## config.mk

```make
export PLATFORM = ihp-sg13g2
export DESIGN_NAME = ljtag_master_flat
export DESIGN_NICKNAME = d
export VERILOG_FILES = /design/src/rtl/ljtag_master_if.sv /design/src/rtl/ljtag_master.sv /design/src/flat_wrapper.sv
export SDC_FILE = /design/constraint.sdc
export NUM_CORES = 1
export LEC_CHECK = 0
export ABC_AREA = 1
export BUFFER_PORTS_ARGS = -buffer_cell sg13g2_buf_1
export CAP_MARGIN = 15
export CORE_MARGIN = 24
export CORE_UTILIZATION = 40
export CTS_CLUSTER_DIAMETER = 120
export DETAILED_ROUTE_END_ITERATION = 6
export PLACE_DENSITY = 0.59
export RECOVER_POWER = 50
export SLEW_MARGIN = 20
export SYNTH_ARGS = -nofsm -noshare
export SYNTH_HDL_FRONTEND = slang
export SYNTH_SLANG_ARGS = --single-unit
```

## constraint.sdc

```tcl
create_clock -name clk_i -period 1.8 [get_ports clk_i]
set_input_delay 0 -clock clk_i [delete_from_list [all_inputs] [get_ports clk_i]]
set_output_delay 0 -clock clk_i [all_outputs]
set_load 0.01 [all_outputs]
```

## src/rtl/ljtag_master_if.sv

```systemverilog
// Command/response bus of the JTAG initiator.
// master: CPU-side requester. slave: the ljtag_master engine.
interface ljtag_master_if #(
    parameter int MAX_LEN = 32
);
    logic               cmd_valid_i;
    logic               cmd_ready_o;
    logic [1:0]         cmd_type_i;
    logic [5:0]         cmd_len_i;
    logic [MAX_LEN-1:0] cmd_data_i;
    logic               rsp_valid_o;
    logic [MAX_LEN-1:0] rsp_data_o;
    logic               busy_o;

    modport master (
        output cmd_valid_i, cmd_type_i, cmd_len_i, cmd_data_i,
        input  cmd_ready_o, rsp_valid_o, rsp_data_o, busy_o
    );

    modport slave (
        input  cmd_valid_i, cmd_type_i, cmd_len_i, cmd_data_i,
        output cmd_ready_o, rsp_valid_o, rsp_data_o, busy_o
    );
endinterface

```

## src/rtl/ljtag_master.sv

```systemverilog
// JTAG initiator: turns one command (TAP reset, IR shift, DR shift, idle
// clocks) into a complete TAP walk from Run-Test/Idle back to Run-Test/Idle,
// and returns the captured TDO bits as one response.
// Optional build macro LJTAG_TRST_EN adds trst_n_o and a TRST pulse ahead of
// the TMS reset sequence.
//
// state   | meaning
// --------+-----------------------------------------------------------
// IDLE    | ready for a command, TCK parked low
// LOAD    | build TMS/TDI/capture bit vectors and the TCK counter
// TRST    | trst_n_o held low for 2*CLK_DIV clocks (LJTAG_TRST_EN only)
// BIT_LO  | TCK low half-period; TMS/TDI updated on entry
// BIT_HI  | TCK high half-period; TDO sampled on first cycle
// DONE    | one-cycle response pulse
module ljtag_master #(
    parameter int CLK_DIV = 4,
    parameter int MAX_LEN = 32
) (
    input  logic          clk_i,
    input  logic          rstn_i,
    ljtag_master_if.slave cmd,
    output logic          tck_o,
    output logic          tms_o,
    output logic          tdi_o,
`ifdef LJTAG_TRST_EN
    output logic          trst_n_o,
`endif
    input  logic          tdo_i
);

    // A walk is at most MAX_LEN shift bits plus 6 TAP navigation bits.
    localparam int SEQ_W = MAX_LEN + 6;
    localparam int CNT_W = 7;
    localparam int DIV_W = 9;

    localparam logic [2:0] S_IDLE   = 3'd0;
    localparam logic [2:0] S_LOAD   = 3'd1;
    localparam logic [2:0] S_BIT_LO = 3'd2;
    localparam logic [2:0] S_BIT_HI = 3'd3;
    localparam logic [2:0] S_DONE   = 3'd4;
`ifdef LJTAG_TRST_EN
    localparam logic [2:0] S_TRST   = 3'd5;
    localparam logic [DIV_W-1:0] TRST_MAX = DIV_W'(2 * CLK_DIV - 1);
`endif

    localparam logic [DIV_W-1:0]   DIV_MAX = DIV_W'(CLK_DIV - 1);
    localparam logic [5:0]         LEN_MAX = 6'(MAX_LEN);
    localparam logic [SEQ_W-1:0]   ONE_W   = SEQ_W'(1);
    localparam logic [MAX_LEN-1:0] ONE_ML  = MAX_LEN'(1);

    logic [2:0]         state;
    logic [1:0]         typ_q;
    logic [5:0]         len_q;
    logic [5:0]         len_eff;
    logic [MAX_LEN-1:0] data_q;

    logic [MAX_LEN-1:0] mask;
    logic [SEQ_W-1:0]   seq_tms, seq_tdi, seq_cap;
    logic [CNT_W-1:0]   seq_cnt;
    logic [SEQ_W-1:0]   tms_sh, tdi_sh, cap_sh;
    logic [SEQ_W-1:0]   src_tms, src_tdi, src_cap;

    logic [CNT_W-1:0]   bit_cnt;
    logic [DIV_W-1:0]   div_cnt;
    logic               cap_cur;
    logic [5:0]         cap_idx;
    logic [MAX_LEN-1:0] acc, acc_next;
    logic               tdo_m, tdo_s;
    logic               hi_first;
    logic               enter_bit;
    logic               trst_path;

    assign cmd.cmd_ready_o = (state == S_IDLE);
    assign cmd.busy_o      = (state != S_IDLE);
    assign cmd.rsp_valid_o = (state == S_DONE);

`ifdef LJTAG_TRST_EN
    assign trst_path = (typ_q == 2'b00);
`else
    assign trst_path = 1'b0;
`endif

    assign hi_first = (state == S_BIT_HI) && (div_cnt == DIV_MAX);

    // A new TCK bit starts (TMS/TDI update) when leaving LOAD/TRST or after a non-final high phase.
    assign enter_bit = ((state == S_LOAD) && !trst_path)
                    || ((state == S_BIT_HI) && (div_cnt == '0) && (bit_cnt != 7'd1))
`ifdef LJTAG_TRST_EN
                    || ((state == S_TRST) && (div_cnt == '0))
`endif
                    ;

    // Zero length means one bit; anything past the data width is clamped.
    always_comb begin
        if (cmd.cmd_len_i == 6'd0)
            len_eff = 6'd1;
        else if (cmd.cmd_len_i > LEN_MAX)
            len_eff = LEN_MAX;
        else
            len_eff = cmd.cmd_len_i;
    end

    // Build the whole walk as bit vectors, bit 0 = first TCK.
    always_comb begin
        mask    = ~({MAX_LEN{1'b1}} << len_q);
        seq_tms = '0;
        seq_tdi = '0;
        seq_cap = '0;
        seq_cnt = '0;
        case (typ_q)
            2'b00: begin
                seq_tms = SEQ_W'(6'b011111);
                seq_cnt = 7'd6;
            end
            2'b01: begin
                seq_tms = SEQ_W'(2'b11)
                        | (ONE_W << (CNT_W'(len_q) + 7'd3))
                        | (ONE_W << (CNT_W'(len_q) + 7'd4));
                seq_tdi = SEQ_W'(data_q & mask) << 4;
                seq_cap = SEQ_W'(mask) << 4;
                seq_cnt = CNT_W'(len_q) + 7'd6;
            end
            2'b10: begin
                seq_tms = SEQ_W'(1'b1)
                        | (ONE_W << (CNT_W'(len_q) + 7'd2))
                        | (ONE_W << (CNT_W'(len_q) + 7'd3));
                seq_tdi = SEQ_W'(data_q & mask) << 3;
                seq_cap = SEQ_W'(mask) << 3;
                seq_cnt = CNT_W'(len_q) + 7'd5;
            end
            default: begin
                seq_cnt = CNT_W'(len_q);
            end
        endcase
    end

    // The first bit is taken straight from the freshly built vectors.
    always_comb begin
        src_tms = (state == S_LOAD) ? seq_tms : tms_sh;
        src_tdi = (state == S_LOAD) ? seq_tdi : tdi_sh;
        src_cap = (state == S_LOAD) ? seq_cap : cap_sh;
    end

    // Captured TDO merged in on the first high-phase cycle of a shift bit.
    always_comb begin
        acc_next = acc;
        if (hi_first && cap_cur && tdo_s)
            acc_next = acc | (ONE_ML << cap_idx);
    end

    // Two-flop synchroniser for the asynchronous TDO pin.
    always_ff @(posedge clk_i or negedge rstn_i) begin
        if (!rstn_i) begin
            tdo_m <= 1'b0;
            tdo_s <= 1'b0;
        end else begin
            tdo_m <= tdo_i;
            tdo_s <= tdo_m;
        end
    end

    // Walk sequencer: command latch, half-period timer, TCK and bit counter.
    always_ff @(posedge clk_i or negedge rstn_i) begin
        if (!rstn_i) begin
            state          <= S_IDLE;
            typ_q          <= '0;
            len_q          <= '0;
            data_q         <= '0;
            bit_cnt        <= '0;
            div_cnt        <= '0;
            tck_o          <= 1'b0;
            acc            <= '0;
            cap_idx        <= '0;
            cmd.rsp_data_o <= '0;
        end else begin
            case (state)
                S_IDLE: begin
                    if (cmd.cmd_valid_i) begin
                        typ_q   <= cmd.cmd_type_i;
                        len_q   <= len_eff;
                        data_q  <= cmd.cmd_data_i;
                        acc     <= '0;
                        cap_idx <= '0;
                        state   <= S_LOAD;
                    end
                end
                S_LOAD: begin
                    bit_cnt <= seq_cnt;
`ifdef LJTAG_TRST_EN
                    if (trst_path) begin
                        div_cnt <= TRST_MAX;
                        state   <= S_TRST;
                    end else
`endif
                    begin
                        div_cnt <= DIV_MAX;
                        state   <= S_BIT_LO;
                    end
                end
`ifdef LJTAG_TRST_EN
                S_TRST: begin
                    if (div_cnt == '0) begin
                        div_cnt <= DIV_MAX;
                        state   <= S_BIT_LO;
                    end else begin
                        div_cnt <= div_cnt - 9'd1;
                    end
                end
`endif
                S_BIT_LO: begin
                    if (div_cnt == '0) begin
                        tck_o   <= 1'b1;
                        div_cnt <= DIV_MAX;
                        state   <= S_BIT_HI;
                    end else begin
                        div_cnt <= div_cnt - 9'd1;
                    end
                end
                S_BIT_HI: begin
                    acc <= acc_next;
                    if (hi_first && cap_cur)
                        cap_idx <= cap_idx + 6'd1;
                    if (div_cnt == '0) begin
                        tck_o   <= 1'b0;
                        bit_cnt <= bit_cnt - 7'd1;
                        div_cnt <= DIV_MAX;
                        if (bit_cnt == 7'd1) begin
                            cmd.rsp_data_o <= acc_next;
                            state          <= S_DONE;
                        end else begin
                            state <= S_BIT_LO;
                        end
                    end else begin
                        div_cnt <= div_cnt - 9'd1;
                    end
                end
                S_DONE: begin
                    state <= S_IDLE;
                end
                default: begin
                    state <= S_IDLE;
                end
            endcase
        end
    end

    // TMS/TDI shifters; pins change only at the start of each TCK low phase.
    always_ff @(posedge clk_i or negedge rstn_i) begin
        if (!rstn_i) begin
            tms_sh  <= '0;
            tdi_sh  <= '0;
            cap_sh  <= '0;
            tms_o   <= 1'b1;
            tdi_o   <= 1'b0;
            cap_cur <= 1'b0;
        end else begin
            if (state == S_LOAD) begin
                tms_sh <= seq_tms;
                tdi_sh <= seq_tdi;
                cap_sh <= seq_cap;
            end
            if (enter_bit) begin
                tms_o   <= src_tms[0];
                tdi_o   <= src_tdi[0];
                cap_cur <= src_cap[0];
                tms_sh  <= src_tms >> 1;
                tdi_sh  <= src_tdi >> 1;
                cap_sh  <= src_cap >> 1;
            end
        end
    end

`ifdef LJTAG_TRST_EN
    // TRST is asserted during reset and for the TRST state only.
    always_ff @(posedge clk_i or negedge rstn_i) begin
        if (!rstn_i)
            trst_n_o <= 1'b0;
        else
            trst_n_o <= !(((state == S_LOAD) && trst_path)
                       || ((state == S_TRST) && (div_cnt != '0)));
    end
`endif

endmodule

```

## src/flat_wrapper.sv

```systemverilog
// flat-port wrapper written by rule: the top's interface ports become plain ports
module ljtag_master_flat 
#(
    parameter int CLK_DIV = 4,
    parameter int MAX_LEN = 32
)
  (clk_i, rstn_i, tck_o, tms_o, tdi_o, tdo_i, cmd_cmd_valid_i, cmd_cmd_type_i, cmd_cmd_len_i, cmd_cmd_data_i, cmd_cmd_ready_o, cmd_rsp_valid_o, cmd_rsp_data_o, cmd_busy_o);
  ljtag_master_if #(.MAX_LEN(MAX_LEN)) cmd_i ();
  input  logic clk_i;
  input  logic rstn_i;
  output logic tck_o;
  output logic tms_o;
  output logic tdi_o;
  input  logic tdo_i;
  input wire logic [$bits(cmd_i.cmd_valid_i)-1:0] cmd_cmd_valid_i;
  input wire logic [$bits(cmd_i.cmd_type_i)-1:0] cmd_cmd_type_i;
  input wire logic [$bits(cmd_i.cmd_len_i)-1:0] cmd_cmd_len_i;
  input wire logic [$bits(cmd_i.cmd_data_i)-1:0] cmd_cmd_data_i;
  output wire logic [$bits(cmd_i.cmd_ready_o)-1:0] cmd_cmd_ready_o;
  output wire logic [$bits(cmd_i.rsp_valid_o)-1:0] cmd_rsp_valid_o;
  output wire logic [$bits(cmd_i.rsp_data_o)-1:0] cmd_rsp_data_o;
  output wire logic [$bits(cmd_i.busy_o)-1:0] cmd_busy_o;
  assign cmd_i.cmd_valid_i = cmd_cmd_valid_i;
  assign cmd_i.cmd_type_i = cmd_cmd_type_i;
  assign cmd_i.cmd_len_i = cmd_cmd_len_i;
  assign cmd_i.cmd_data_i = cmd_cmd_data_i;
  assign cmd_cmd_ready_o = cmd_i.cmd_ready_o;
  assign cmd_rsp_valid_o = cmd_i.rsp_valid_o;
  assign cmd_rsp_data_o = cmd_i.rsp_data_o;
  assign cmd_busy_o = cmd_i.busy_o;
  ljtag_master #(.CLK_DIV(CLK_DIV), .MAX_LEN(MAX_LEN)) u_core (.clk_i(clk_i), .rstn_i(rstn_i), .cmd(cmd_i), .tck_o(tck_o), .tms_o(tms_o), .tdi_o(tdi_o), .tdo_i(tdo_i));
endmodule
```

## ihp-sg13g2_excerpts/config.mk

```make
# From ihp-sg13g2/config.mk (excerpt)
# A value set with ?= is a default, which the design's own settings replace.
export DONT_USE_CELLS += \
sg13g2_lgcp_1 \
sg13g2_sighold \
sg13g2_slgcp_1 \
sg13g2_dfrbp_2
export IO_PLACER_V ?= Metal2
export IO_PLACER_H ?= Metal3
export CORE_MARGIN ?= 17.5
export PLACE_DENSITY ?= 0.65
export MIN_ROUTING_LAYER    ?= Metal2
export MAX_ROUTING_LAYER    ?= Metal5
```

## ihp-sg13g2_excerpts/tech.lef

```lef
# From ihp-sg13g2/lef/sg13g2_tech.lef (excerpt)
LAYER Metal2
  TYPE ROUTING ;
  DIRECTION VERTICAL ;
  PITCH 0.48 ;
  WIDTH 0.20 ;
END Metal2
LAYER Metal3
  TYPE ROUTING ;
  DIRECTION HORIZONTAL ;
  PITCH 0.42 ;
  WIDTH 0.20 ;
END Metal3
LAYER Metal4
  TYPE ROUTING ;
  DIRECTION VERTICAL ;
  PITCH 0.48 ;
  WIDTH 0.20 ;
END Metal4
LAYER Metal5
  TYPE ROUTING ;
  DIRECTION HORIZONTAL ;
  PITCH 0.42 ;
  WIDTH 0.20 ;
END Metal5
# From ihp-sg13g2/lef/sg13g2_stdcell.lef (excerpt)
SITE CoreSite
  CLASS CORE ;
  SIZE 0.48 BY 3.78 ;
END CoreSite
```

## ihp-sg13g2_excerpts/setRC.tcl

```tcl
# From ihp-sg13g2/setRC.tcl (excerpt)
# Resistance in kohm and capacitance in pF, per um of wire. Final timing uses extracted values instead.
set_layer_rc -layer Metal2 -resistance 2.53519E-03 -capacitance 1.69121E-04
set_layer_rc -layer Metal3 -resistance 1.54329E-03 -capacitance 1.82832E-04
set_layer_rc -layer Metal4 -resistance 6.31424E-04 -capacitance 1.66454E-04
set_layer_rc -layer Metal5 -resistance 6.84051E-04 -capacitance 8.57431E-05
set_wire_rc -signal -resistance 2.07259E-03 -capacitance 1.73072E-04
set_wire_rc -clock -resistance 2.48603E-03 -capacitance 1.44812E-04
```

## ihp-sg13g2_excerpts/cells.lib

```liberty
/* Excerpt of the cell library that the flow read, with its values unchanged. Cells: for some kinds
   of gate, the type with the most total area after synthesis of run 1. Some cells of the worst
   setup path after layout of run 1 are included. Delay tables are given for some arcs of that path.
   Of an arc's conditions, only those that set its delay on the path are kept. Other cells,
   attributes and tables are omitted. */
/* ihp-sg13g2/lib/sg13g2_stdcell_typ_1p20V_25C.lib */
library (sg13g2_stdcell_typ_1p20V_25C) {
  delay_model : table_lookup;
  capacitive_load_unit (1,pf);
  leakage_power_unit : "1pW";
  time_unit : "1ns";
  voltage_unit : "1V";
  input_threshold_pct_fall : 50;
  input_threshold_pct_rise : 50;
  nom_temperature : 25;
  nom_voltage : 1.2;
  output_threshold_pct_fall : 50;
  output_threshold_pct_rise : 50;
  slew_lower_threshold_pct_fall : 20;
  slew_lower_threshold_pct_rise : 20;
  slew_upper_threshold_pct_fall : 80;
  slew_upper_threshold_pct_rise : 80;
  operating_conditions (sg13g2_stdcell_typ_1p20V_25C) {
    process : 1;
    temperature : 25;
    voltage : 1.2;
  }
  lu_table_template (TIMING_DELAY_7x7ds1) {
    variable_1 : input_net_transition;
    variable_2 : total_output_net_capacitance;
  }
  cell (sg13g2_a21oi_1) {
    area : 9.072;
    cell_leakage_power : 114.477;
    pin (Y) {
      direction : "output";
      function : "!((A1*A2)+B1)";
      max_capacitance : 0.3;
    }
    pin (A1) {
      direction : "input";
      capacitance : 0.00301392;
    }
    pin (A2) {
      direction : "input";
      capacitance : 0.00304949;
    }
    pin (B1) {
      direction : "input";
      capacitance : 0.00287829;
    }
  }
  cell (sg13g2_a22oi_1) {
    area : 10.8486;
    pin (Y) {
      direction : "output";
      function : "!((A1*A2)+(B1*B2))";
      max_capacitance : 0.3;
      timing () {
        related_pin : "B2";
        timing_sense : negative_unate;
        timing_type : combinational;
        when : "(A1 * !A2)";
        cell_rise (TIMING_DELAY_7x7ds1) {
          index_1 ("0.0186, 0.0966, 0.174, 0.3294, 0.6408, 1.263, 2.5074");
          index_2 ("0.001, 0.0234, 0.039, 0.0648, 0.108, 0.18, 0.3");
          values ( \
            "0.0488768, 0.181292, 0.271338, 0.41983, 0.66821, 1.08206, 1.77091", \
            "0.0767183, 0.216653, 0.307048, 0.455959, 0.704842, 1.11851, 1.80894", \
            "0.0944001, 0.250369, 0.341671, 0.49049, 0.739276, 1.15394, 1.84245", \
            "0.118289, 0.310258, 0.410019, 0.563008, 0.81227, 1.22599, 1.91567", \
            "0.150558, 0.4019, 0.523683, 0.69707, 0.958837, 1.37604, 2.06512", \
            "0.191179, 0.527392, 0.684325, 0.902302, 1.20882, 1.66016, 2.35871", \
            "0.240286, 0.68933, 0.902984, 1.18863, 1.58235, 2.12844, 2.91052" \
          );
        }
      }
    }
    pin (A1) {
      direction : "input";
      capacitance : 0.00310361;
    }
    pin (A2) {
      direction : "input";
      capacitance : 0.00309569;
    }
    pin (B1) {
      direction : "input";
      capacitance : 0.00303787;
    }
    pin (B2) {
      direction : "input";
      capacitance : 0.00301539;
    }
  }
  cell (sg13g2_buf_1) {
    area : 7.2576;
    pin (X) {
      direction : "output";
      function : "A";
      max_capacitance : 0.3;
      timing () {
        related_pin : "A";
        timing_sense : positive_unate;
        timing_type : combinational;
        cell_rise (TIMING_DELAY_7x7ds1) {
          index_1 ("0.0186, 0.0966, 0.174, 0.3294, 0.6408, 1.263, 2.5074");
          index_2 ("0.001, 0.0234, 0.039, 0.0648, 0.108, 0.18, 0.3");
          values ( \
            "0.0497009, 0.115315, 0.158891, 0.230819, 0.350969, 0.551218, 0.884669", \
            "0.0829743, 0.149228, 0.192875, 0.26469, 0.385024, 0.585176, 0.91895", \
            "0.103788, 0.170779, 0.214343, 0.286279, 0.406452, 0.606907, 0.940268", \
            "0.132908, 0.202704, 0.246186, 0.317797, 0.437829, 0.63809, 0.971759", \
            "0.172056, 0.249008, 0.292117, 0.363637, 0.483223, 0.683356, 1.01661", \
            "0.224761, 0.315172, 0.358203, 0.429152, 0.5489, 0.747993, 1.08054", \
            "0.295565, 0.406667, 0.45348, 0.525325, 0.64542, 0.845755, 1.1786" \
          );
        }
      }
    }
    pin (A) {
      direction : "input";
      capacitance : 0.00226339;
    }
  }
  cell (sg13g2_dfrbpq_1) {
    area : 48.9888;
    cell_leakage_power : 510.516;
    pin (Q) {
      direction : "output";
      function : "IQ";
      max_capacitance : 0.3;
    }
    pin (CLK) {
      direction : "input";
      capacitance : 0.00276968;
    }
    pin (D) {
      direction : "input";
      capacitance : 0.00141962;
    }
    pin (RESET_B) {
      direction : "input";
      capacitance : 0.00508666;
    }
    ff (IQ,IQN) {
      clear : "RESET_B'";
      clocked_on : "CLK";
      next_state : "D";
    }
  }
  cell (sg13g2_nand2_1) {
    area : 7.2576;
    cell_leakage_power : 81.2456;
    pin (Y) {
      direction : "output";
      function : "!(A*B)";
      max_capacitance : 0.3;
    }
    pin (A) {
      direction : "input";
      capacitance : 0.00288593;
    }
    pin (B) {
      direction : "input";
      capacitance : 0.00297812;
    }
  }
  cell (sg13g2_nor2_1) {
    area : 7.2576;
    cell_leakage_power : 82.9235;
    pin (Y) {
      direction : "output";
      function : "!(A+B)";
      max_capacitance : 0.3;
      timing () {
        related_pin : "B";
        timing_sense : negative_unate;
        timing_type : combinational;
        cell_fall (TIMING_DELAY_7x7ds1) {
          index_1 ("0.0186, 0.0966, 0.174, 0.3294, 0.6408, 1.263, 2.5074");
          index_2 ("0.001, 0.0234, 0.039, 0.0648, 0.108, 0.18, 0.3");
          values ( \
            "0.0219387, 0.0737406, 0.108211, 0.165142, 0.260506, 0.419373, 0.68405", \
            "0.0431965, 0.119781, 0.157191, 0.215366, 0.310773, 0.469518, 0.734276", \
            "0.0545436, 0.154157, 0.198188, 0.261703, 0.359724, 0.518755, 0.783124", \
            "0.0688692, 0.205559, 0.262306, 0.339533, 0.449556, 0.615191, 0.880689", \
            "0.0873237, 0.280785, 0.358076, 0.459941, 0.597672, 0.790102, 1.0737", \
            "0.10902, 0.384406, 0.495475, 0.63532, 0.822689, 1.06863, 1.40788", \
            "0.131103, 0.515321, 0.67762, 0.882984, 1.14255, 1.48329, 1.92656" \
          );
        }
      }
    }
    pin (A) {
      direction : "input";
      capacitance : 0.00304068;
    }
    pin (B) {
      direction : "input";
      capacitance : 0.00291906;
    }
  }
}
```

# --- After elaboration in Yosys (flattened, before gate mapping) ---
# Cells that the tools add are included.
classes:
  addsub: 8
  n_lt_le_gt_ge: 1
  eq_ne: 13
  n_shift: 5
  muxes: 30
  bitwise: 5
  n_reduce_logical: 23
op_table:
  columns: ["op", "count"]
  rows:
  - ["two-way mux 38 bit", 6]
  - ["one-hot mux 38 bit (3 select lines)", 1]
  - ["<< shifter 1 x 7 -> 38 bit (first input constant)", 3]
  - ["OR 38 bit", 2]
  - ["one-hot mux 38 bit (2 select lines)", 1]
  - ["one-hot mux 36 bit (2 select lines)", 1]
  - ["two-way mux 32 bit", 2]
  - ["one-hot mux 32 bit (2 select lines)", 1]
  - ["bitwise AND 32 bit", 1]
  - ["NOT 32 bit", 1]
  - ["OR 32 bit", 1]
  - ["<< shifter 1 x 6 -> 32 bit (first input constant)", 1]
  - ["<< shifter 32 x 6 -> 32 bit (first input constant)", 1]
  - ["two-way mux 6 bit", 4]
  - ["adder 6 x 3 -> 7 bit (second input constant)", 3]
  - ["one-hot mux 7 bit (3 select lines)", 1]
  - ["one-hot mux 9 bit (2 select lines)", 1]
  - ["adder 6 x 2 -> 7 bit (second input constant)", 2]
  - ["one-hot mux 7 bit (2 select lines)", 1]
  - ["two-way mux 3 bit", 4]
  - ["one-hot mux 3 bit (4 select lines)", 1]
  - ["one-hot mux 6 bit (2 select lines)", 1]
  - ["AND reduction 3 bit", 4]
  - ["equality test 9 x 2 -> 1 bit (second input constant)", 1]
  - ["27 further kinds", 40]
word_totals:
  ff_bits: 249
  out_inout_bits: 38
  wordCells: 103

# --- Longest topological paths before layout ---
# Gate-level depths: netlist of run 1.
logic_depth:
  ltp_word: 6
  mapped_depth: 14
  depth_no_buf: 13

# --- Worst setup path before layout of run 1 ---
# No wires, ideal clock.
synth_path:
  kind: "register to register"
  startpoint: "register u_core.state[1]"
  endpoint: "register u_core.acc[10]"
  setup_ps: 122
  t_arrival_ps: 1156
  slack_ps: 522
  stages_incl_launch_ff: 12
  n_path_buf: 2
  synth_period_minus_slack_ps: 1278
  cell_sequence: "dfrbpq_1 > buf_4 > inv_2 > nor2_2 > inv_4 > nor2b_2 > nand3_1 > nor3_2 > buf_8 > nand2_2 > nand2b_2 > nor2b_1"
synth_between:
  elab_chain_cells: 6
  word_cells_on_any_way: 10
  classes_between: "eq/ne: 2; mux: 2; reduce/logical: 6"
synth_lines:
  columns: ["item", "line", "source"]
  rows:
  - ["from (decl)", "ljtag_master.sv:51", "logic [2:0] state;"]
  - ["from (signal assigned)", "ljtag_master.sv:165", "state <= S_IDLE;"]
  - ["from (signal assigned)", "ljtag_master.sv:184", "state <= S_LOAD;"]
  - ["from (signal assigned)", "ljtag_master.sv:197", "state <= S_BIT_LO;"]
  - ["equality test 3 x 2 -> 1 bit", "ljtag_master.sv:83, ljtag_master.sv:176", null]
  - ["logical AND 1 bit", "ljtag_master.sv:83", "assign hi_first = (state == S_BIT_HI) && (div_cnt == DIV_MAX);"]
  - ["logical AND 1 bit (2 in a row)", "ljtag_master.sv:147", "if (hi_first && cap_cur && tdo_s)"]
  - ["two-way mux 32 bit", "ljtag_master.sv:147", null]
  - ["one-hot mux 32 bit (2 select lines)", "ljtag_master.sv:176", "case (state)"]
  - ["to (signal assigned)", "ljtag_master.sv:220", "acc <= acc_next;"]
  - ["to (decl)", "ljtag_master.sv:67", "logic [MAX_LEN-1:0] acc, acc_next;"]
# Several ways; a longest one is shown, not always the timed one.
# A chain may end at the register's enable or synchronous reset.

# --- Worst setup path in the final report of run 1 ---
layout_path:
  startpoint: "register u_core.state[1]"
  endpoint: "register u_core.tdi_sh[33]"
layout_between:
  elab_chain_cells: 5
  word_cells_on_any_way: 7
  classes_between: "eq/ne: 2; mux: 2; reduce/logical: 3"
layout_lines:
  columns: ["item", "line", "source"]
  rows:
  - ["equality test 3 x 2 -> 1 bit", "ljtag_master.sv:87", "|| ((state == S_BIT_HI) && (div_cnt == '0) && (bit_cnt != 7'd1))"]
  - ["logical AND 1 bit (2 in a row)", "ljtag_master.sv:87", null]
  - ["logical OR 1 bit", "ljtag_master.sv:87", null]
  - ["two-way mux 38 bit (*)", "ljtag_master.sv:262", "if (enter_bit) begin"]
  - ["to (signal assigned)", "ljtag_master.sv:259", "tdi_sh <= seq_tdi;"]
  - ["to (signal assigned)", "ljtag_master.sv:267", "tdi_sh <= src_tdi >> 1;"]
  - ["to (decl)", "ljtag_master.sv:60", "logic [SEQ_W-1:0] tms_sh, tdi_sh, cap_sh;"]
# Every way passes the cells marked *; elsewhere a longest branch is shown, timed or not.

# --- Cells and area after synthesis of run 1, for the excerpt's cell types ---
synth_cell_usage:
  columns: ["cell_type", "count", "total_area_um2"]
  rows:
  - ["dfrbpq_1", 249, 12198.2]
  - ["nand2_1", 430, 3120.8]
  - ["a21oi_1", 146, 1324.5]
  - ["nor2_1", 151, 1095.9]
  - ["buf_1", 46, 333.8]
  - ["a22oi_1", 25, 271.2]
  - ["types not in the excerpt (26)", 569, 5740.8]
  - ["total", 1616, 24085.2]

# --- Cell delays on the worst setup path of the routed design of run 1 ---
# Loads are pin plus wire capacitance. Wire resistance can move a delay away from a plain table lookup.
layout_launch:
  kind: "register to register"
  launch_clk_at_ns: 0.2905
layout_path_arcs:
  columns: ["cell_type", "pins", "edge_in_out", "wire_delay_in_ns", "input_transition_ns", "fanout", "load_pF", "cell_delay_ns"]
  rows:
  - ["dfrbpq_1", "CLK to Q", "rise to rise", 0.0000, 0.0243, 6, 0.0285, 0.2385]
  - ["inv_2", "A to Y", "rise to fall", 0.0002, 0.1214, 3, 0.0166, 0.0679]
  - ["nand3_1", "A to Y", "fall to rise", 0.0000, 0.0481, 1, 0.0120, 0.0694]
  - ["buf_8", "A to X", "rise to rise", 0.0001, 0.0742, 7, 0.0465, 0.1003]
  - ["buf_1", "A to X", "rise to rise", 0.0010, 0.0373, 5, 0.0367, 0.1602]
  - ["buf_1", "A to X", "rise to rise", 0.0009, 0.1549, 5, 0.0214, 0.1594]
  - ["buf_1", "A to X", "rise to rise", 0.0002, 0.0958, 5, 0.0247, 0.1522]
  - ["buf_1", "A to X", "rise to rise", 0.0002, 0.1072, 8, 0.0346, 0.1833]
  - ["nor2_1", "B to Y", "rise to fall", 0.0003, 0.1467, 1, 0.0038, 0.0618]
  - ["a22oi_1", "B2 to Y", "fall to rise", 0.0000, 0.0415, 1, 0.0047, 0.0792]
  - ["nand2_1", "A to Y", "rise to fall", 0.0000, 0.0834, 2, 0.0108, 0.0972]
  - ["mux2_1", "A0 to X", "fall to fall", 0.0001, 0.0804, 1, 0.0023, 0.1267]
layout_capture:
  t_arrival_ns: 1.7897
  required_ns: 1.9771
  slack_ns: 0.1874

==> impl_metrics.toml, run 1 <==
[status]
status = "complete, no violations"

[layout]
fraction_of_final_layout_cells_with_drive_strength_greater_than_1_pct = 6.21
share_of_the_core_filled_with_cells_pct = 46.8
nNetsFinal = 1945
filler_instances = 3590
num_antenna_cells = 0
ff_latch_area_um2 = 12200
finalNonFillerCells = 1901
multi_input_comb_area_um2 = 10400
area.growth.synth_to_final_pct = 15.4

[drt]
drt-pass1-iter-count = 4
post_drt_wl_per_cell_um = 26.3
route.detailed.drc = 0
drt-vias-per-instance = 6.05
detail-route-antenna-nets = 0
drt_wl_total_um = 50000
detail_route.iter0.violations = 633
dr_total_vias = 11497

[setup_path]
worst-path-stages = 11
crit_required_ns = 1.98
critical_path.slowest_cell = "dfrbpq_1"
critical-path-max-stage-delay_ns = 0.24
setup.worst_path.start = "u_core.state[1]"
r2r-end = "u_core.tdi_sh[33]"
critical-path-top-cell-by-count = "buf_1"
path_class = "flip-flop to flip-flop"
crit_family = "buffers and inverters"
reg2reg_depth = 11
crit_path_cell_trace = "inv_2 -> nand3_1 -> buf_8 -> buf_1 -> buf_1 -> buf_1 -> buf_1 -> nor2_1 -> a22oi_1 -> nand2_1 -> mux2_1"
cp-end-kind = "flip-flop"
critPathBufInv = 6
worstPathMaxFanout = 8
worst-r2r-setup-slack_ns = 0.19
critical_path.reg2reg.startpoint = "u_core.state[1]"
worst_ep_arrival_time_ns = 1.79
worst_setup_path_start_kind = "flip-flop"
setup.worst_path.end = "u_core.tdi_sh[33]"

[floorplanning]
fp.dieH_um = 293
tapCellCount = 0
die_area_um2 = 86100
fp.coreArea_um2 = 59300
row_count = 64
initial_utilization_pct = 40.6
floorplan.io_pins = 82
die_w_um = 293

[timing]
finalHoldViolations = 0
grt_setup_unrepaired = "false"
final-max-slew-violation-count = 0
fmax_ghz = 0.620
finalSetupTns_ns = 0
timing.slew.headroom_pct = 86.0
worst-slew-pin-transition_ns = 0.352
finalSetupViolations = 0
final.setup_skew_ns = 0.00786
timing.final.crit_period_ns = 1.61
finalCritPeriodShare_pct = 89.6
drv_fanout = 0

[synthesis]
synthDominantAreaCellType = "dfrbpq_1"
synthMostInstantiatedCell = "nand2_1"
synthesis.instances = 1616
ys_ff_latch = 249
ys.flop_type = "dfrbpq_1"
yosysTopAreaCellShare_pct = 50.6
synth_sequential_area_ratio_pct = 50.6
post_synth_most_frequent_cells = "430 x nand2_1, 249 x dfrbpq_1, 151 x nor2_1, 146 x a21oi_1, 89 x inv_1"
syn_area_per_cell_um2 = 14.9
syn_nets = 1660
synth.area.top_cells = "dfrbpq_1 51%, nand2_1 13%, a21oi_1 5.5%"
yosys_warnings = 1
post_synth_num_cell_types = 32
combined_area_of_all_synthesized_cells_um2 = 24100

[power]
leakagePower_nw = 2110
intPower_w = 0.0140
p_switching_w = 0.00453
netSwitchingFraction_pct = 24.4
power.share.sequential_pct = 54.3
p_comb_share_pct = 20.6
power-per-cell-area_nw_per_um2 = 668
p_clk_share_pct = 25.1
ir_worst_vdd_mv = 21.3

[global_routing]
globalRouteTotalUtil_pct = 7.60
gr-usage-metal3_pct = 13.7
use_metal2_pct = 16.9
number_of_global_route_vias_before_repair = 12062
antenna_found_initial = 0
grt.metal4_usage_pct = 0.0949
first_pass_grt_wire_length_um = 78400
pin_count_of_the_biggest_net_entering_global_routing = 9
globalRoute.busiestLayer = "Metal2"
grt_ovf = 0

[worst_hold_path]
timing.hold.worst.class = "input port to flip-flop"

[clock_tree]
numCtsBuffers = 41
deepest_level_of_the_cts_h_tree = 3
clk_root_buffer_cell = "buf_8"
cts_max_path_buffers = 3
cts_tree = "built"
clkSinkCount = 249
clkLatencyLatePin_ns = 0.29
worst_setup_hold_path_clk_slew_ns = 0.02

[placed_design]
dp.cells = 1816
place_hpwl_um = 39400
placement.io_buffers = 81
gp_congestion = 0.500

[job]
drv_cap = 0
## sequential cells by signal, indices dropped and copies added (netlist names)
| name | flops |
|---|---|
| u_core.acc | 32 |
| u_core.bit_cnt | 7 |
| u_core.cap_cur | 1 |
| u_core.cap_idx | 6 |
| u_core.cap_sh | 38 |
| u_core.cmd.rsp_data_o | 32 |
| u_core.data_q | 32 |
| u_core.div_cnt | 9 |
| u_core.len_q | 6 |
| u_core.state | 3 |
| u_core.tck_o | 1 |
| u_core.tdi_o | 1 |
| u_core.tdi_sh | 38 |
| u_core.tdo_m | 1 |
| u_core.tdo_s | 1 |
| u_core.tms_o | 1 |
| u_core.tms_sh | 38 |
| u_core.typ_q | 2 |
## tightest hold or removal path, cell delays in order
cell and delay (ns):
buf_1 0.07, nor2_1 0.10, a21oi_1 0.06
## timing repair
item | in CTS | in global routing
setup buffers | 0 | 1
hold buffers | 41 | 0
endpoints found under the setup margin | 0 | 11
gates resized for setup | 0 | 1
endpoints found under the hold margin | 41 | 0
## through the flow
step / cell area (um^2) / total power, W / hold slack (ns) / setup WS [ns]
after global routing: 27800 / 0.0194 / 0.0306 / 0.00107
after global placement: 25400 / 0.0139 / 0.0911 / 0.142
after detailed placement: 25500 / 0.0139 / 0.0877 / 0.123
after floorplan: 24100 / 0.0126 / 0.0322 / 0.522
after CTS: 27800 / 0.0186 / 0.00697 / 0.115
final: 27800 / 0.0186 / 0.00695 / 0.187
## power groups by stage
stage / logic, W / clock network, W / registers, W
finish: 0.00383 / 0.00465 / 0.0101
global route: 0.00430 / 0.00490 / 0.0102
CTS: 0.00382 / 0.00470 / 0.0101
detailed placement: 0.00374 / 0 / 0.0101
global placement: 0.00373 / 0 / 0.0101
floorplan: 0.00274 / 0 / 0.00989
## cell usage in the layout, fill, tap and decap left out
cell,netlist,final
nor3_1,20,20
nand2_2,19,19
inv_1,89,90
nor3_2,2,2
and2_1,5,5
buf_4,20,6
inv_2,4,4
a221oi_1,23,23
buf_2,26,17
inv_4,4,4
nand2b_1,45,45
mux2_1,43,43
and3_1,1,1
nand2_1,430,430
nor2_1,151,150
o21ai_1,88,88
xnor2_1,2,2
buf_8,2,10
nor4_1,13,13
buf_16,0,33
nand3b_1,11,11
buf_1,46,271
nor2b_2,1,1
a22oi_1,25,25
nor2b_1,49,49
a21o_1,2,2
dlygate4sd3_1,0,41
a21oi_1,146,146
nand2b_2,16,16
nor2_2,5,6
nand3_1,73,73
nand4_1,5,5
dfrbpq_1,249,249
xor2_1,1,1
## metal layers
| layer | part of all wire, % | vias up | routed length, um |
|---|---|---|---|
| Metal2 | 48 | 5181 | 23900 |
| Metal5 | 0.11 | - | 55 |
| Metal1 | - | 6075 | - |
| Metal3 | 49 | 233 | 24600 |
| Metal4 | 2.8 | 8 | 1390 |
## cell families (layout without fill, tap and decap cells)
kind of cell    Yosys count  in the layout  synth area share [%]
simple gates            846            846                  28.4
flops                   249            249                  50.6
xor+xnor                  3              3                 0.181
mux                      43             43                  3.24
compound gates          284            284                  11.4
buf+inv                 191            476                  6.08
## how the worst min path moves through the flow
stage	startpoint	cells past startpoint	slack, ns	to
after global placement	tdo_i	1	0.09	u_core.tdo_m
after floorplan	tdo_i	0	0.03	u_core.tdo_m
final	cmd_cmd_len_i[5]	3	0.007	u_core.len_q[5]
after CTS	cmd_cmd_len_i[5]	3	0.007	u_core.len_q[5]
after detailed placement	tdo_i	1	0.09	u_core.tdo_m
after global routing	cmd_cmd_len_i[5]	3	0.03	u_core.len_q[5]
## area by class of cell
| class | count | share of cell area (%) |
|---|---|---|
| Sequential cell | 249 | 43.9 |
| Inverter | 97 | 2.00 |
| Clock inverter | 1 | 0.0196 |
| Timing Repair Buffer | 336 | 10.4 |
| Clock buffer | 42 | 6.15 |
| Multi-Input combinational cell | 1176 | 37.5 |
Note: power is estimated with default switching activity, not from simulation.
==> inputs of run 2 (changes only) <==
--- a/config.mk
+++ b/config.mk
@@ -12,7 +12,7 @@
 export CORE_UTILIZATION = 40
 export CTS_CLUSTER_DIAMETER = 120
 export DETAILED_ROUTE_END_ITERATION = 6
-export PLACE_DENSITY = 0.59
+export PLACE_DENSITY = 0.69
 export RECOVER_POWER = 50
 export SLEW_MARGIN = 20
 export SYNTH_ARGS = -nofsm -noshare
==> run 2 against run 1 <==
  * Via count is 1.9% higher
  * Clock skew is 0.0021 ns higher
  * Clock power hardly changed
  * Clock-buffer cell count stayed put
  * Design area hardly changed
  * Utilization hardly changed
  * Sequential power hardly changed
  * Largest cell class unchanged
  * First-iteration DRC count is 4.3% lower
==> impl_metrics.toml, run 2 (synthesized netlist as in run 1, its figures left out) <==
[drt]
drt-vias-per-instance = 6.19
drt_wl_total_um = 49500
detail-route-antenna-nets = 0
detail_route.iter0.violations = 606
route.detailed.drc = 0
post_drt_wl_per_cell_um = 26.2
dr_total_vias = 11713
drt-pass1-iter-count = 5

[setup_path]
worstPathMaxFanout = 5
crit_family = "simple AND/OR/NAND/NOR gates"
critical_path.slowest_cell = "nor2_1"
critical-path-max-stage-delay_ns = 0.31
worst-r2r-setup-slack_ns = 0.16
critPathBufInv = 1
crit_required_ns = 1.96
crit_path_cell_trace = "nand2_2 -> nor2_1 -> nand2_1 -> buf_1 -> a21oi_1 -> nand2b_1 -> a21oi_1 -> o21ai_1"
worst_setup_path_start_kind = "flip-flop"
worst_ep_arrival_time_ns = 1.79
cp-end-kind = "flip-flop"
path_class = "flip-flop to flip-flop"
critical-path-top-cell-by-count = "a21oi_1"

[timing]
drv_fanout = 0
worst-slew-pin-transition_ns = 0.368
finalHoldViolations = 0
finalCritPeriodShare_pct = 90.9
timing.final.crit_period_ns = 1.64
timing.slew.headroom_pct = 85.3
grt_setup_unrepaired = "false"
holdWs_ns = 0.0394
fmax_ghz = 0.611
finalSetupViolations = 0
final.setup_skew_ns = 0.00996
finalSetupTns_ns = 0
final-max-slew-violation-count = 0

[clock_tree]
cts_max_path_buffers = 3
clkSinkCount = 249
clk_root_buffer_cell = "buf_8"
deepest_level_of_the_cts_h_tree = 3
cts_tree = "built"
numCtsBuffers = 41
clkLatencyLatePin_ns = 0.30
worst_setup_hold_path_clk_slew_ns = 0.03

[global_routing]
antenna_found_initial = 0
number_of_global_route_vias_before_repair = 12136
pin_count_of_the_biggest_net_entering_global_routing = 9
globalRouteTotalUtil_pct = 7.54
grt_ovf = 0
first_pass_grt_wire_length_um = 78600

[power]
intPower_w = 0.0140
leakagePower_nw = 2130
netSwitchingFraction_pct = 24.4
p_comb_share_pct = 20.8
ir_worst_vdd_mv = 12.9
p_switching_w = 0.00452
totalPowerFinal_w = 0.0185
p_clk_share_pct = 25.0
power.share.sequential_pct = 54.2
power-per-cell-area_nw_per_um2 = 666

[status]
status = "complete, no violations"

[layout]
nNetsFinal = 1935
finalNonFillerCells = 1891
num_antenna_cells = 0
fraction_of_final_layout_cells_with_drive_strength_greater_than_1_pct = 6.82
biggestRegsByFlops = "u_core.cap_sh (38), u_core.tdi_sh (38), u_core.tms_sh (38)"
layout_commonest_cell = "nand2_1"
area.growth.synth_to_final_pct = 15.5
design_area_um2 = 27800
layout_common_cells = "430 x nand2_1, 249 x dfrbpq_1, 246 x buf_1, 149 x nor2_1, 146 x a21oi_1"
filler_instances = 3485

[placed_design]
place_hpwl_um = 38600
dp.cells = 1802
placed_area_um2 = 25400
placement.io_buffers = 81
gp_congestion = 0.522

[floorplanning]
die_area_um2 = 86100
floorplan.io_pins = 82
fp.dieH_um = 293
tapCellCount = 0
fp.coreArea_um2 = 59300
initial_utilization_pct = 40.6
die_w_um = 293
row_count = 64

[job]
drv_cap = 0

[worst_hold_path]
timing.hold.worst.class = "input port to flip-flop"
## run 2: timing repair
item	in CTS	in global routing
resized for setup	0	3
hold endpoints to repair	41	0
setup buffers	0	0
hold buffers	46	0
endpoints found under the setup margin	0	46
## run 2: power groups by stage
stage,combinational (W),sequential [W],clock (W)
detailed placement,0.00372,0.0101,0
global placement,0.00365,0.0101,0
floorplan,0.00274,0.00989,0
finish,0.00385,0.0101,0.00463
CTS,0.00380,0.0101,0.00466
global route,0.00429,0.0102,0.00486
## run 2: metal layers
metal / track usage (%) / routed length [um] / up-vias
Metal5: 0 / 40 / -
Metal4: 0.120 / 1430 / 7
Metal3: 12.8 / 23000 / 246
Metal2: 17.8 / 24900 / 5391
Metal1: - / - / 6069
## run 2: cell type report
type                       instances  area [um^2]  share of cell area (%)
clock buffer                      42         1710                    6.14
clock inverter                     1         5.44                  0.0196
inverter                          97          557                    2.00
multi-input combinational       1176        10400                    37.5
sequential                       249        12200                    43.8
timing repair buffer             326         2920                    10.5
## run 2: path summary, 6_finish.rpt
path / from / to / depth (start not counted)
setup / recovery: u_core.state[0] / u_core.cap_sh[12] / 8
hold / removal: cmd_cmd_valid_i / u_core.typ_q[0] / 3
setup reg to reg: u_core.state[0] / u_core.cap_sh[12] / 8
hold reg to reg: u_core.tdo_m / u_core.tdo_s / 0
max in group asynchronous: rstn_i / u_core.cap_idx[1] / 5
min in group asynchronous: rstn_i / u_core.tdi_sh[21] / 1
## run 2: worst min-delay path: stages
cell and delay, ns:
buf_1 0.10, nand2_1 0.11, a21oi_1 0.08
## run 2: per-stage QoR
step	setup slack (ns)	util, %
2_1_floorplan	0.522	-
3_3_place_gp	0.203	42.8
3_5_place_dp	0.143	42.8
4_1_cts	0.105	46.9
5_1_grt	0.0387	46.9
6_report	0.165	46.9
==> inputs of run 3 (changes only) <==
--- a/config.mk
+++ b/config.mk
@@ -9,11 +9,12 @@
 export BUFFER_PORTS_ARGS = -buffer_cell sg13g2_buf_1
 export CAP_MARGIN = 15
 export CORE_MARGIN = 24
-export CORE_UTILIZATION = 40
+export CORE_UTILIZATION = 55
 export CTS_CLUSTER_DIAMETER = 120
 export DETAILED_ROUTE_END_ITERATION = 6
-export PLACE_DENSITY = 0.69
+export PLACE_DENSITY = 0.86
 export RECOVER_POWER = 50
+export SETUP_SLACK_MARGIN = 0.2
 export SLEW_MARGIN = 20
 export SYNTH_ARGS = -nofsm -noshare
 export SYNTH_HDL_FRONTEND = slang
==> run 3 against run 2 <==
  * Clock power about the same
  * Non-clock buffer count up 25
  * Via count is 6.7% higher
  * Maximum frequency is 5.1% higher
  * Critical path depth rose by 4
  * Total power increased by 0.80%
  * Setup slack better by 0.080 ns
  * Flip-flop and latch count did not move
  * Clock-buffer cell count stayed put
  * Critical path type unchanged
  * Highest routed layer unchanged
==> impl_metrics.toml, run 3 (synthesized netlist as in run 1, its figures left out) <==
[setup_path]
path_class = "flip-flop to flip-flop"
crit_required_ns = 1.95
critical_path.reg2reg.startpoint = "u_core.bit_cnt[2]"
worst-r2r-setup-slack_ns = 0.24
cp-end-kind = "flip-flop"
worstPathMaxFanout = 8
worst_setup_path_start_kind = "flip-flop"
worst_ep_arrival_time_ns = 1.71
setup.worst_path.start = "u_core.bit_cnt[2]"

[global_routing]
first_pass_grt_wire_length_um = 81100
antenna_found_initial = 0
grt_ovf = 0
number_of_global_route_vias_before_repair = 12284
pin_count_of_the_biggest_net_entering_global_routing = 9
globalRouteTotalUtil_pct = 10.2

[timing]
finalHoldViolations = 0
finalSetupTns_ns = 0
fmax_ghz = 0.643
postLayoutSetupSlackWorst_ns = 0.244
worst-slew-pin-transition_ns = 0.333
timing.final.crit_period_ns = 1.56
final.setup_skew_ns = 0.00673
final-max-slew-violation-count = 0
timing.slew.headroom_pct = 86.7
finalSetupViolations = 0
grt_setup_unrepaired = "true"
finalCritPeriodShare_pct = 86.4
drv_fanout = 0

[placed_design]
place_hpwl_um = 38000
gp_congestion = 0.525
dp.cells = 1805
place_worst_setup_slack_ns = 0.102
placement.io_buffers = 81

[layout]
filler_instances = 1999
num_antenna_cells = 0
finalNonFillerCells = 1916
layout_commonest_cell = "nand2_1"
fraction_of_final_layout_cells_with_drive_strength_greater_than_1_pct = 8.51
layout_common_cells = "426 x nand2_1, 258 x buf_1, 247 x dfrbpq_1, 146 x a21oi_1, 142 x nor2_1"
biggestRegsByFlops = "u_core.cap_sh (38), u_core.tdi_sh (38), u_core.tms_sh (38)"
multi_input_comb_area_um2 = 10500
area.growth.synth_to_final_pct = 16.4
ff_latch_area_um2 = 12200
nNetsFinal = 1960

[drt]
drt-pass1-iter-count = 5
route.detailed.drc = 0
drt-vias-per-instance = 6.52
post_drt_wl_per_cell_um = 27.0
dr_total_vias = 12492
detail-route-antenna-nets = 0
drt_wl_total_um = 51800
detail_route.iter0.violations = 888

[worst_hold_path]
timing.hold.worst.class = "input port to flip-flop"
origin_of_the_worst_min_delay_path = "cmd_cmd_valid_i"

[floorplanning]
floorplan.io_pins = 82
fp.coreArea_um2 = 42600
die_area_um2 = 66200
die_w_um = 257
fp.dieH_um = 257
initial_utilization_pct = 56.5
row_count = 54
tapCellCount = 0

[clock_tree]
clkLatencyLatePin_ns = 0.29
cts_max_path_buffers = 3
numCtsBuffers = 41
deepest_level_of_the_cts_h_tree = 3
cts_tree = "built"
clk_root_buffer_cell = "buf_8"
worst_setup_hold_path_clk_slew_ns = 0.03
clkSinkCount = 249

[status]
status = "complete, no violations"

[job]
drv_cap = 0

[power]
leakagePower_nw = 1110
power-per-cell-area_nw_per_um2 = 666
ir_worst_vdd_mv = 25.2
totalPowerFinal_w = 0.0187
## run 3: cell types whose count changed in the layout (fill, tap and decap cells not counted), sizes merged
cell,change
dlygate4sd3,-5
buf,+30
## run 3: metal layers
metal / vias up / share of wire (%) / wire length, um / track usage (%)
Metal5: - / 0.35 / 179 / 0.0579
Metal4: 19 / 8.1 / 4190 / 0.812
Metal3: 623 / 42 / 21600 / 15.2
Metal2: 5756 / 50 / 25900 / 26.0
Metal1: 6094 / - / - / -
## run 3: final cells by class
cell class / instances / area share, %
flip-flops and latches: 249 / 43.5
multi-input cells: 1176 / 37.4
repair buffers: 351 / 11.0
clock buffers: 42 / 6.09
inverters: 97 / 2.00
clock inverters: 1 / 0.0194
## run 3: what timing repair did
action,CTS,global route
endpoints found under the setup margin,47,153
setup buffers,5,22
pin swaps,2,10
hold buffers,41,0
resized for setup,5,41
gates cloned,0,0
endpoints found under the hold margin,41,0
## run 3: final timing paths
| check | endpoint | cells after the start |
|---|---|---|
| min in group asynchronous | u_core.tdi_sh[21] | 2 |
| max | u_core.cap_sh[5] | 12 |
| min | u_core.state[2] | 3 |
| min reg2reg | u_core.tdo_s | 0 |
| max reg2reg | u_core.cap_sh[5] | 12 |
| max in group asynchronous | u_core.cap_sh[4] | 4 |
## run 3: report_power, final
part	internal [W]	total [W]	switching, W
Combinational	0.00147	0.00396	0.00249
Sequential	0.00956	0.0101	0.000552
Clock	0.00303	0.00462	0.00159
Total	0.0141	0.0187	0.00463
## run 3: through the flow
stage          utilization [%]  hold slack [ns]  area [um^2]
2_1_floorplan                -           0.0322        24100
3_3_place_gp              59.5           0.0880        25300
3_5_place_dp              59.5           0.0902        25400
4_1_cts                   65.2           0.0192        27800
5_1_grt                   65.8           0.0302        28000
6_report                  65.8           0.0435        28000
## run 3: worst max-delay path, cell delays in order, from the launching register on
cell,delay [ns]
dfrbpq_1,0.17
inv_1,0.07
nand4_1,0.18
nor3_2,0.14
a21oi_1,0.14
nand2_2,0.07
buf_8,0.09
buf_4,0.12
buf_2,0.10
buf_2,0.13
buf_1,0.09
nand2_1,0.06
o21ai_1,0.06
